[config.mk]
export PLATFORM = ihp-sg13g2
export DESIGN_NAME = airi5c_fpu_issue_ctrl
export DESIGN_NICKNAME = d
export VERILOG_FILES = /design/src/rtl/airi5c_fpu_issue_ctrl.sv
export SDC_FILE = /design/constraint.sdc
export NUM_CORES = 1
export LEC_CHECK = 0
export ABC_AREA = 1
export BUFFER_PORTS_ARGS = -buffer_cell sg13g2_buf_2
export CORE_ASPECT_RATIO = 1.1
export CORE_MARGIN = 20
export CORE_UTILIZATION = 36
export CTS_CLUSTER_DIAMETER = 120
export DETAILED_ROUTE_END_ITERATION = 10
export GPL_ROUTABILITY_DRIVEN = 0
export PLACE_DENSITY = 0.66
export SYNTH_ARGS = -nofsm -noshare
export SYNTH_HDL_FRONTEND = slang
export SYNTH_SLANG_ARGS = --single-unit
[constraint.sdc]
create_clock -name clk -period 1.7 [get_ports clk]
set_input_delay 0.085 -clock clk [delete_from_list [all_inputs] [get_ports clk]]
set_output_delay 0.085 -clock clk [all_outputs]
set_load 0.01 [all_outputs]
[src/rtl/airi5c_fpu_issue_ctrl.sv]
// airi5c_fpu_issue_ctrl: hands one FP operation at a time to the FPU core and keeps the sticky fflags.
// Optional watchdog on the core wait: AIRI5C_FPU_ISSUE_TIMEOUT_EN.
`default_nettype none

module airi5c_fpu_issue_ctrl #(
    parameter int OP_W        = 5,
    parameter int TIMEOUT_CYC = 64
) (
    input  logic            clk,
    input  logic            n_reset,
    input  logic            flush,
    input  logic            req_valid,
    output logic            req_ready,
    input  logic [OP_W-1:0] req_op,
    input  logic [2:0]      req_rm,
    input  logic [31:0]     req_a,
    input  logic [31:0]     req_b,
    input  logic [2:0]      csr_frm,
    input  logic            csr_fflags_we,
    input  logic [4:0]      csr_fflags_wdata,
    output logic [4:0]      fflags,
    output logic            core_load,
    output logic            core_kill,
    output logic            core_op_add,
    output logic            core_op_sub,
    output logic            core_op_mul,
    output logic            core_op_div,
    output logic            core_op_sqrt,
    output logic            core_op_sgnj,
    output logic            core_op_sgnjn,
    output logic            core_op_sgnjx,
    output logic            core_op_cvtfi,
    output logic            core_op_cvtfu,
    output logic            core_op_cvtif,
    output logic            core_op_cvtuf,
    output logic            core_op_eq,
    output logic            core_op_lt,
    output logic            core_op_le,
    output logic            core_op_class,
    output logic            core_op_min,
    output logic            core_op_max,
    output logic [2:0]      core_rm,
    output logic [31:0]     core_a,
    output logic [31:0]     core_b,
    input  logic [31:0]     core_result,
    input  logic            core_IV,
    input  logic            core_DZ,
    input  logic            core_OF,
    input  logic            core_UF,
    input  logic            core_IE,
    input  logic            core_ready,
    output logic            resp_valid,
    input  logic            resp_ready,
    output logic [31:0]     resp_result,
    output logic [4:0]      resp_flags,
    output logic            resp_illegal,
    output logic            busy
);

    localparam logic [1:0] S_IDLE  = 2'd0;
    localparam logic [1:0] S_ISSUE = 2'd1;
    localparam logic [1:0] S_WAIT  = 2'd2;
    localparam logic [1:0] S_RESP  = 2'd3;

    logic [1:0]      state, state_nxt;
    logic [OP_W-1:0] op_q;
    logic [2:0]      rm_res;
    logic            accept, illegal, capture, timeout;
    logic [4:0]      core_flags;
    logic [17:0]     op_vec;

    assign rm_res     = (req_rm == 3'b111) ? csr_frm : req_rm;
    assign illegal    = (req_op >= OP_W'(18)) || (rm_res >= 3'd5);
    assign accept     = (state == S_IDLE) && req_valid && !flush;
    assign capture    = (state == S_WAIT) && core_ready && !flush;
    assign core_flags = {core_IV, core_DZ, core_OF, core_UF, core_IE};

`ifdef AIRI5C_FPU_ISSUE_TIMEOUT_EN
    localparam int CNT_W = $clog2(TIMEOUT_CYC + 1);
    logic [CNT_W-1:0] wait_cnt;

    // wait_cnt holds the number of WAIT cycles already completed
    always_ff @(posedge clk or negedge n_reset) begin
        if (!n_reset)
            wait_cnt <= '0;
        else if (state != S_WAIT)
            wait_cnt <= '0;
        else
            wait_cnt <= wait_cnt + 1'b1;
    end

    assign timeout = (state == S_WAIT) && !core_ready && !flush &&
                     (wait_cnt == CNT_W'(TIMEOUT_CYC - 1));
`else
    logic unused_timeout_cfg;
    assign unused_timeout_cfg = (TIMEOUT_CYC > 0);
    assign timeout            = 1'b0;
`endif

    assign req_ready  = (state == S_IDLE);
    assign resp_valid = (state == S_RESP);
    assign busy       = (state != S_IDLE);
    assign core_load  = (state == S_ISSUE);
    assign core_kill  = flush || timeout;

    always_comb begin
        op_vec = '0;
        if (state == S_ISSUE || state == S_WAIT)
            op_vec = 18'(1) << op_q;
    end

    assign {core_op_max, core_op_min, core_op_class, core_op_le, core_op_lt, core_op_eq,
            core_op_cvtuf, core_op_cvtif, core_op_cvtfu, core_op_cvtfi, core_op_sgnjx,
            core_op_sgnjn, core_op_sgnj, core_op_sqrt, core_op_div, core_op_mul,
            core_op_sub, core_op_add} = op_vec;

    always_comb begin
        state_nxt = state;
        if (flush)
            state_nxt = S_IDLE;
        else begin
            case (state)
                S_IDLE:  if (req_valid) state_nxt = illegal ? S_RESP : S_ISSUE;
                S_ISSUE: state_nxt = S_WAIT;
                S_WAIT:  if (core_ready || timeout) state_nxt = S_RESP;
                default: if (resp_ready) state_nxt = S_IDLE;
            endcase
        end
    end

    always_ff @(posedge clk or negedge n_reset) begin
        if (!n_reset) begin
            state        <= S_IDLE;
            op_q         <= '0;
            core_rm      <= '0;
            core_a       <= '0;
            core_b       <= '0;
            resp_result  <= '0;
            resp_flags   <= '0;
            resp_illegal <= 1'b0;
            fflags       <= '0;
        end else begin
            state <= state_nxt;
            if (accept && illegal) begin
                resp_result  <= '0;
                resp_flags   <= '0;
                resp_illegal <= 1'b1;
            end else if (accept) begin
                op_q    <= req_op;
                core_rm <= rm_res;
                core_a  <= req_a;
                core_b  <= req_b;
            end
            if (capture) begin
                resp_result  <= core_result;
                resp_flags   <= core_flags;
                resp_illegal <= 1'b0;
            end else if (timeout) begin
                resp_result  <= 32'h7FC00000;
                resp_flags   <= 5'b10000;
                resp_illegal <= 1'b0;
            end
            // a CSR write replaces the accumulator but never masks a same-cycle capture
            fflags <= (csr_fflags_we ? csr_fflags_wdata : fflags)
                    | (capture ? core_flags : 5'b0)
                    | (timeout ? 5'b10000 : 5'b0);
        end
    end

endmodule

`default_nettype wire
==> run summary, run 1 <==
FMAX = 0.6391 GHz
Setup crit end = fflags[0]
flop-to-flop setup slack = 0.14 ns
drt via density = 5.186
TNS Setup = 0 ns
Reg2Reg Depth = 9
Starting Density = 0.3713
CP top delay family = buffers and inverters
r2r endpoint = fflags[0]
Worst Path Required = 1.96 ns
final max-slew violation count = 0
nets@finish = 1154
Hold Vio Cnt, Final = 0
clock insertion delay at the later pin of the skew report = 0.38 ns
dpl cells = 859
initial antenna violation count = 0
drt pass-1 iters = 5
count leader, synth = nand2_1
DR WL/cell = 25.62 um
CTS-repair resized insts = 0
synthesized cell area = 9575 um^2
RSZ-0062 raised after global routing = false
power density over the cells = 790.5 nW/um^2
CP Launch Point = state[1]
CTS Buf Count = 49
n_taps = 0
Placeable Area = 25790 um^2
HPWL after detailed placement = 19290 um
Yosys reg bits = 117
register clock-pin slew on the reported worst setup and hold paths = 0.02 ns
Slew HR = 0.8867
clk buf depth = 3
GRT Total Usage = 0.08595
most frequent cells after synthesis = nand2_1, dfrbpq_1, inv_1
VDD IR max = 0.007266 V
largest family of logic cells by synthesized area = simple AND/OR/NAND/NOR gates
H-tree depth = 5
Synth Instances = 557
number of nets with antenna violations after routing = 0
WP data arrival = 1.82 ns
register area share after synthesis = 0.5986
xor and xnor fraction of the mapped netlist area = 0
Die W = 195.5 um
Synth Warn # = 1
Area contributors post-synth = dfrbpq_1, nand2_1, o21ai_1
CTS tree = done
CTS Sinks = 117
critical path's largest stage delay = 0.37 ns
Tcrit/Tclk final = 0.9204
Multi-input gate area = 2691 um^2
proportion of synthesized area in mux cells = 0
cell row count = 44
total of max-cap violations = 0
reg-to-reg startpoint = state[1]
Tot Pwr = 0.01213 W
synthesized netlist net count = 681
Design Area, Final = 15340 um^2
buffers plus inverters on the worst setup path = 4
violated checks = max-fanout violations
Compound-Gate Fraction of Synth Area = 0.07770
critical path, cell by cell = inv_4, nor2_1, nand2_1, nor2_2, buf_2, buf_1, nand2_1, nand2_1, dlygate4sd3_1
clock tree root driver cell = buf_8
largest net degree at the start of global routing = 17
die height = 211.0 um
top-area cell type share of the netlist area = 0.5986
Synth Flop Type = dfrbpq_1
Tmin final = 1.565 ns
Iter 0 DRT Violations = 217
Post-Route Skew = 0.01685 ns
CP Max Fanout = 8
number of top-level pins = 257
Final Non-Filler Cells = 1039
share of cells above drive strength 1 = 0.3061
GRT overflow = 0
WP depth = 9
slowest stage cell, crit path = dlygate4sd3_1
worst hold slack = 0.05481 ns
Worst Setup End Kind = register
Syn Area/Cell = 17.19 um^2
# DRC = 0
Simple-Gate Fraction of Synth Area = 0.2033
dominant cell type by area after synthesis = dfrbpq_1
pins over their fanout limit = 1
routed via count = 5388
Area Overhead vs Synth = 60.20%
Final setup viols = 0
startpoint types = register
status = finished with violations
die footprint = 41260 um^2
ANT cells = 0
synth unique cells = 24
final WL = 26620 um
FF/Latch Area = 5732 um^2
fillcell total = 1262
Worst-Margin Slew = 0.2841 ns
Port Buffers = 256
first-pass GRT wire length = 39830 um
Worst path most repeated cell = nand2_1
vias in the first global route = 5544
hold depth = 5
HP Class = input port to register
dpl cell area = 11820 um^2
Setup Crit Path Kind = register to register
Leakage = 809.4 nW
cell usage in the layout, fill, tap and decap left out, types with 4 or more instances in the layout:
master	count
nand2_1	159
buf_16	16
nand2b_1	4
nor4_1	15
nor2b_1	5
o21ai_1	76
inv_1	88
buf_8	35
a21oi_1	6
buf_1	76
nor2_1	7
dlygate4sd3_1	119
nand3_1	45
buf_2	258
dfrbpq_1	117
worst min path at each step:
stage	startpoint	end	slack [ns]
2_1_floorplan	n_reset	core_a[0]	0.18
3_3_place_gp	req_b[8]	core_b[8]	0.25
3_5_place_dp	req_b[27]	core_b[27]	0.25
4_1_cts	flush	resp_result[10]	0.001
5_1_grt	core_ready	resp_result[6]	0.07
6_report	core_ready	resp_result[6]	0.05
layer usage:
layer / up-vias / routed length [um] / GRT usage
Metal1: 2816 / - / -
Metal3: 128 / 11360 / 0.1315
Metal2: 2444 / 14460 / 0.2209
Metal5: - / 0 / 0
Metal4: 0 / 799 / 0.001615
worst min-delay path: cells and delay by family:
family	cells	cell delay, ns
simple gates	4	0.24
buf+inv	1	0.06
stage by stage:
step / setup slack (ns) / util
finish: 0.1354 / 0.5948
global route: 0.01384 / 0.5948
CTS: 0.1339 / 0.5930
detailed placement: 0.3608 / 0.4583
global placement: 0.4542 / 0.4580
floorplan: 0.6718 / -
state kept, by name, indices dropped and copies added, names as in the netlist:
name and cells:
core_a 32, core_b 32, resp_result 32, fflags 5
op_q 5, resp_flags 5, core_rm 3, state 2
resp_illegal 1
final cells by class:
class | instances | share of cell area
multi-input combinational | 325 | 0.1754
timing repair buffer | 456 | 0.3193
inverter | 81 | 0.02969
clock inverter | 11 | 0.003903
clock buffer | 49 | 0.09806
sequential | 117 | 0.3737
power breakdown:
group | internal (W) | total (W) | switching (W)
Clock | 0.00280 | 0.00391 | 0.00110
Combinational | 0.00125 | 0.00257 | 0.00132
Sequential | 0.00525 | 0.00565 | 0.000400
Total | 0.00931 | 0.0121 | 0.00282
timing repair:
action	in CTS	in global routing
hold buffers	117	2
setup buffers	0	1
endpoints found under the setup margin	0	3
hold endpoints to repair	115	1
kinds of logic (layout without fill, tap and decap cells):
family / count (synthesis) / in the layout
flip-flops: 117 / 117
AND/OR/NAND/NOR: 243 / 243
buffers and inverters: 115 / 597
AO/OA/AOI/OAI: 82 / 82
Power figures use the tool's default switching activity.
==> inputs of run 2 (changes only) <==
--- a/config.mk
+++ b/config.mk
@@ -7,13 +7,15 @@
 export LEC_CHECK = 0
 export ABC_AREA = 1
 export BUFFER_PORTS_ARGS = -buffer_cell sg13g2_buf_2
+export CELL_PAD_IN_SITES_DETAIL_PLACEMENT = 1
+export CELL_PAD_IN_SITES_GLOBAL_PLACEMENT = 2
 export CORE_ASPECT_RATIO = 1.1
 export CORE_MARGIN = 20
-export CORE_UTILIZATION = 36
+export CORE_UTILIZATION = 32
 export CTS_CLUSTER_DIAMETER = 120
 export DETAILED_ROUTE_END_ITERATION = 10
 export GPL_ROUTABILITY_DRIVEN = 0
-export PLACE_DENSITY = 0.66
+export PLACE_DENSITY = 0.89
 export SYNTH_ARGS = -nofsm -noshare
 export SYNTH_HDL_FRONTEND = slang
 export SYNTH_SLANG_ARGS = --single-unit
==> run summary, run 2 (synthesis gave the netlist of run 1 again) <==
cell row count = 47 (+6.8%)
CTS Buf Count = 49 (unchanged)
CTS-repair resized insts = 0 (unchanged)
TNS Setup = 0 ns (unchanged)
first-pass GRT wire length = 45630 um (+15%)
VDD IR max = 0.01084 V (+49%)
ANT cells = 0 (unchanged)
initial antenna violation count = 0 (unchanged)
Area Overhead vs Synth = 59.37%
Tcrit/Tclk final = 0.9002 (-0.02013)
status = finished with violations
Setup Crit Path Kind = register to register
Worst-Margin Slew = 0.2586 ns (-0.02546 ns)
Post-Route Skew = 0.01004 ns (-0.006808 ns)
Worst Path Required = 1.95 ns (about the same)
Starting Density = 0.3273 (-0.04397)
Metal3 wire len = 11950 um (+5.1%)
CTS Sinks = 117 (unchanged)
final WL = 31210 um (+17%)
startpoint types = register
share of cells above drive strength 1 = 0.3132 (+0.007166)
Iter 0 DRT Violations = 261 (+20%)
register clock-pin slew on the reported worst setup and hold paths = 0.02 ns (about the same)
final max-slew violation count = 0 (unchanged)
GRT overflow = 0 (unchanged)
total of max-cap violations = 0 (unchanged)
clock tree root driver cell = buf_8
number of top-level pins = 257 (unchanged)
Tot Pwr = 0.01228 W (+1.3%)
most common cell after layout, fill and taps aside = buf_2
Worst Setup End Kind = register
HPWL after detailed placement = 21940 um (+14%)
violated checks = max-fanout violations
number of nets with antenna violations after routing = 0 (unchanged)
nets@finish = 1143 (-0.95%)
clock insertion delay at the later pin of the skew report = 0.37 ns (about the same)
largest net degree at the start of global routing = 17 (unchanged)
drt via density = 5.350 (+3.2%)
die footprint = 45370 um^2 (+10%)
WP data arrival = 1.78 ns (-0.04 ns)
HP Class = input port to register
drt pass-1 iters = 4 (-1)
Metal4 WL post-DR = 755 um (-5.5%)
power density over the cells = 804.8 nW/um^2 (+1.8%)
pins over their fanout limit = 1 (unchanged)
Tmin final = 1.530 ns (-0.03422 ns)
die height = 221.4 um (+4.9%)
CTS tree = done
biggest registers after layout = core_a: 32 flops, core_b: 32 flops, resp_result: 32 flops
Die W = 204.9 um (+4.8%)
Port Buffers = 256 (unchanged)
Final setup viols = 0 (unchanged)
most frequent cells in the layout = buf_2, nand2_1, dfrbpq_1
clk buf depth = 3 (unchanged)
Hold Vio Cnt, Final = 0 (unchanged)
WL Metal2 = 18510 um (+28%)
FMAX = 0.6534 GHz (+2.2%)
DR WL/cell = 30.36 um (+18%)
# DRC = 0 (unchanged)
Placeable Area = 29250 um^2 (+13%)
vias in the first global route = 5867 (+5.8%)
CP Max Fanout = 8 (unchanged)
routed via count = 5500 (+2.1%)
Leakage = 914.1 nW (+13%)
H-tree depth = 5 (unchanged)
Slew HR = 0.8969 (+0.01015)
GRT Total Usage = 0.09056 (+0.004617)
n_taps = 0 (unchanged)
RSZ-0062 raised after global routing = false
## run 2: cell type report
type / count / area (um^2)
Clock inverter: 11 / 59.88
Timing Repair Buffer: 445 / 4817
Sequential cell: 117 / 5732
Clock buffer: 49 / 1504
Fill cell: 1953 / 13990
Multi-Input combinational cell: 325 / 2691
Inverter: 81 / 455.4
## run 2: worst paths after layout
check                          startpoint         endpoint  slack (ns)  cells past startpoint
hold reg to reg            resp_result[4]   resp_result[4]        0.29                      2
setup / recovery                 state[1]        fflags[3]        0.17                      8
setup reg to reg                 state[1]        fflags[3]        0.17                      8
max in group asynchronous         n_reset  resp_result[29]        1.12                      3
hold / removal                  req_rm[0]       core_rm[0]        0.02                      4
min in group asynchronous         n_reset   resp_result[3]        0.08                      2
## run 2: repair_timing
item	in CTS	in global routing
setup buffers	0	2
setup endpoints to repair	0	14
hold buffers	116	0
hold endpoints to repair	116	0
## run 2: stage by stage
step	hold WS [ns]	instances	instance area, um^2	util	worst slack (ns)
floorplan	0.1820	557	9575	-	0.6718
global placement	0.2494	850	11770	0.4025	0.4053
detailed placement	0.2551	850	11770	0.4025	0.3560
CTS	0.009606	1026	15230	0.5207	0.05474
global route	0.03220	1028	15260	0.5217	0.04105
finish	0.01644	1028	15260	0.5217	0.1696
## run 2: power breakdown
part	switching, W	internal (W)	total [W]
logic	0.00142	0.00125	0.00267
clock network	0.00113	0.00280	0.00394
registers	0.000420	0.00525	0.00567
total	0.00297	0.00931	0.0123
## run 2: metal layers
layer,vias up,GRT usage,part of all wire
Metal1,2786,-,-
Metal2,2617,0.2566,0.59
Metal3,95,0.1213,0.38
Metal4,2,0.0008871,0.024
Metal5,-,0,0.000032
## run 2: worst max-delay path, cell delays in order (launching register included)
cell,delay (ns)
dfrbpq_1,0.23
inv_4,0.05
nor2_1,0.08
nand2_1,0.10
nor2_2,0.20
buf_1,0.21
nand2_1,0.11
nand2_1,0.05
dlygate4sd3_1,0.37
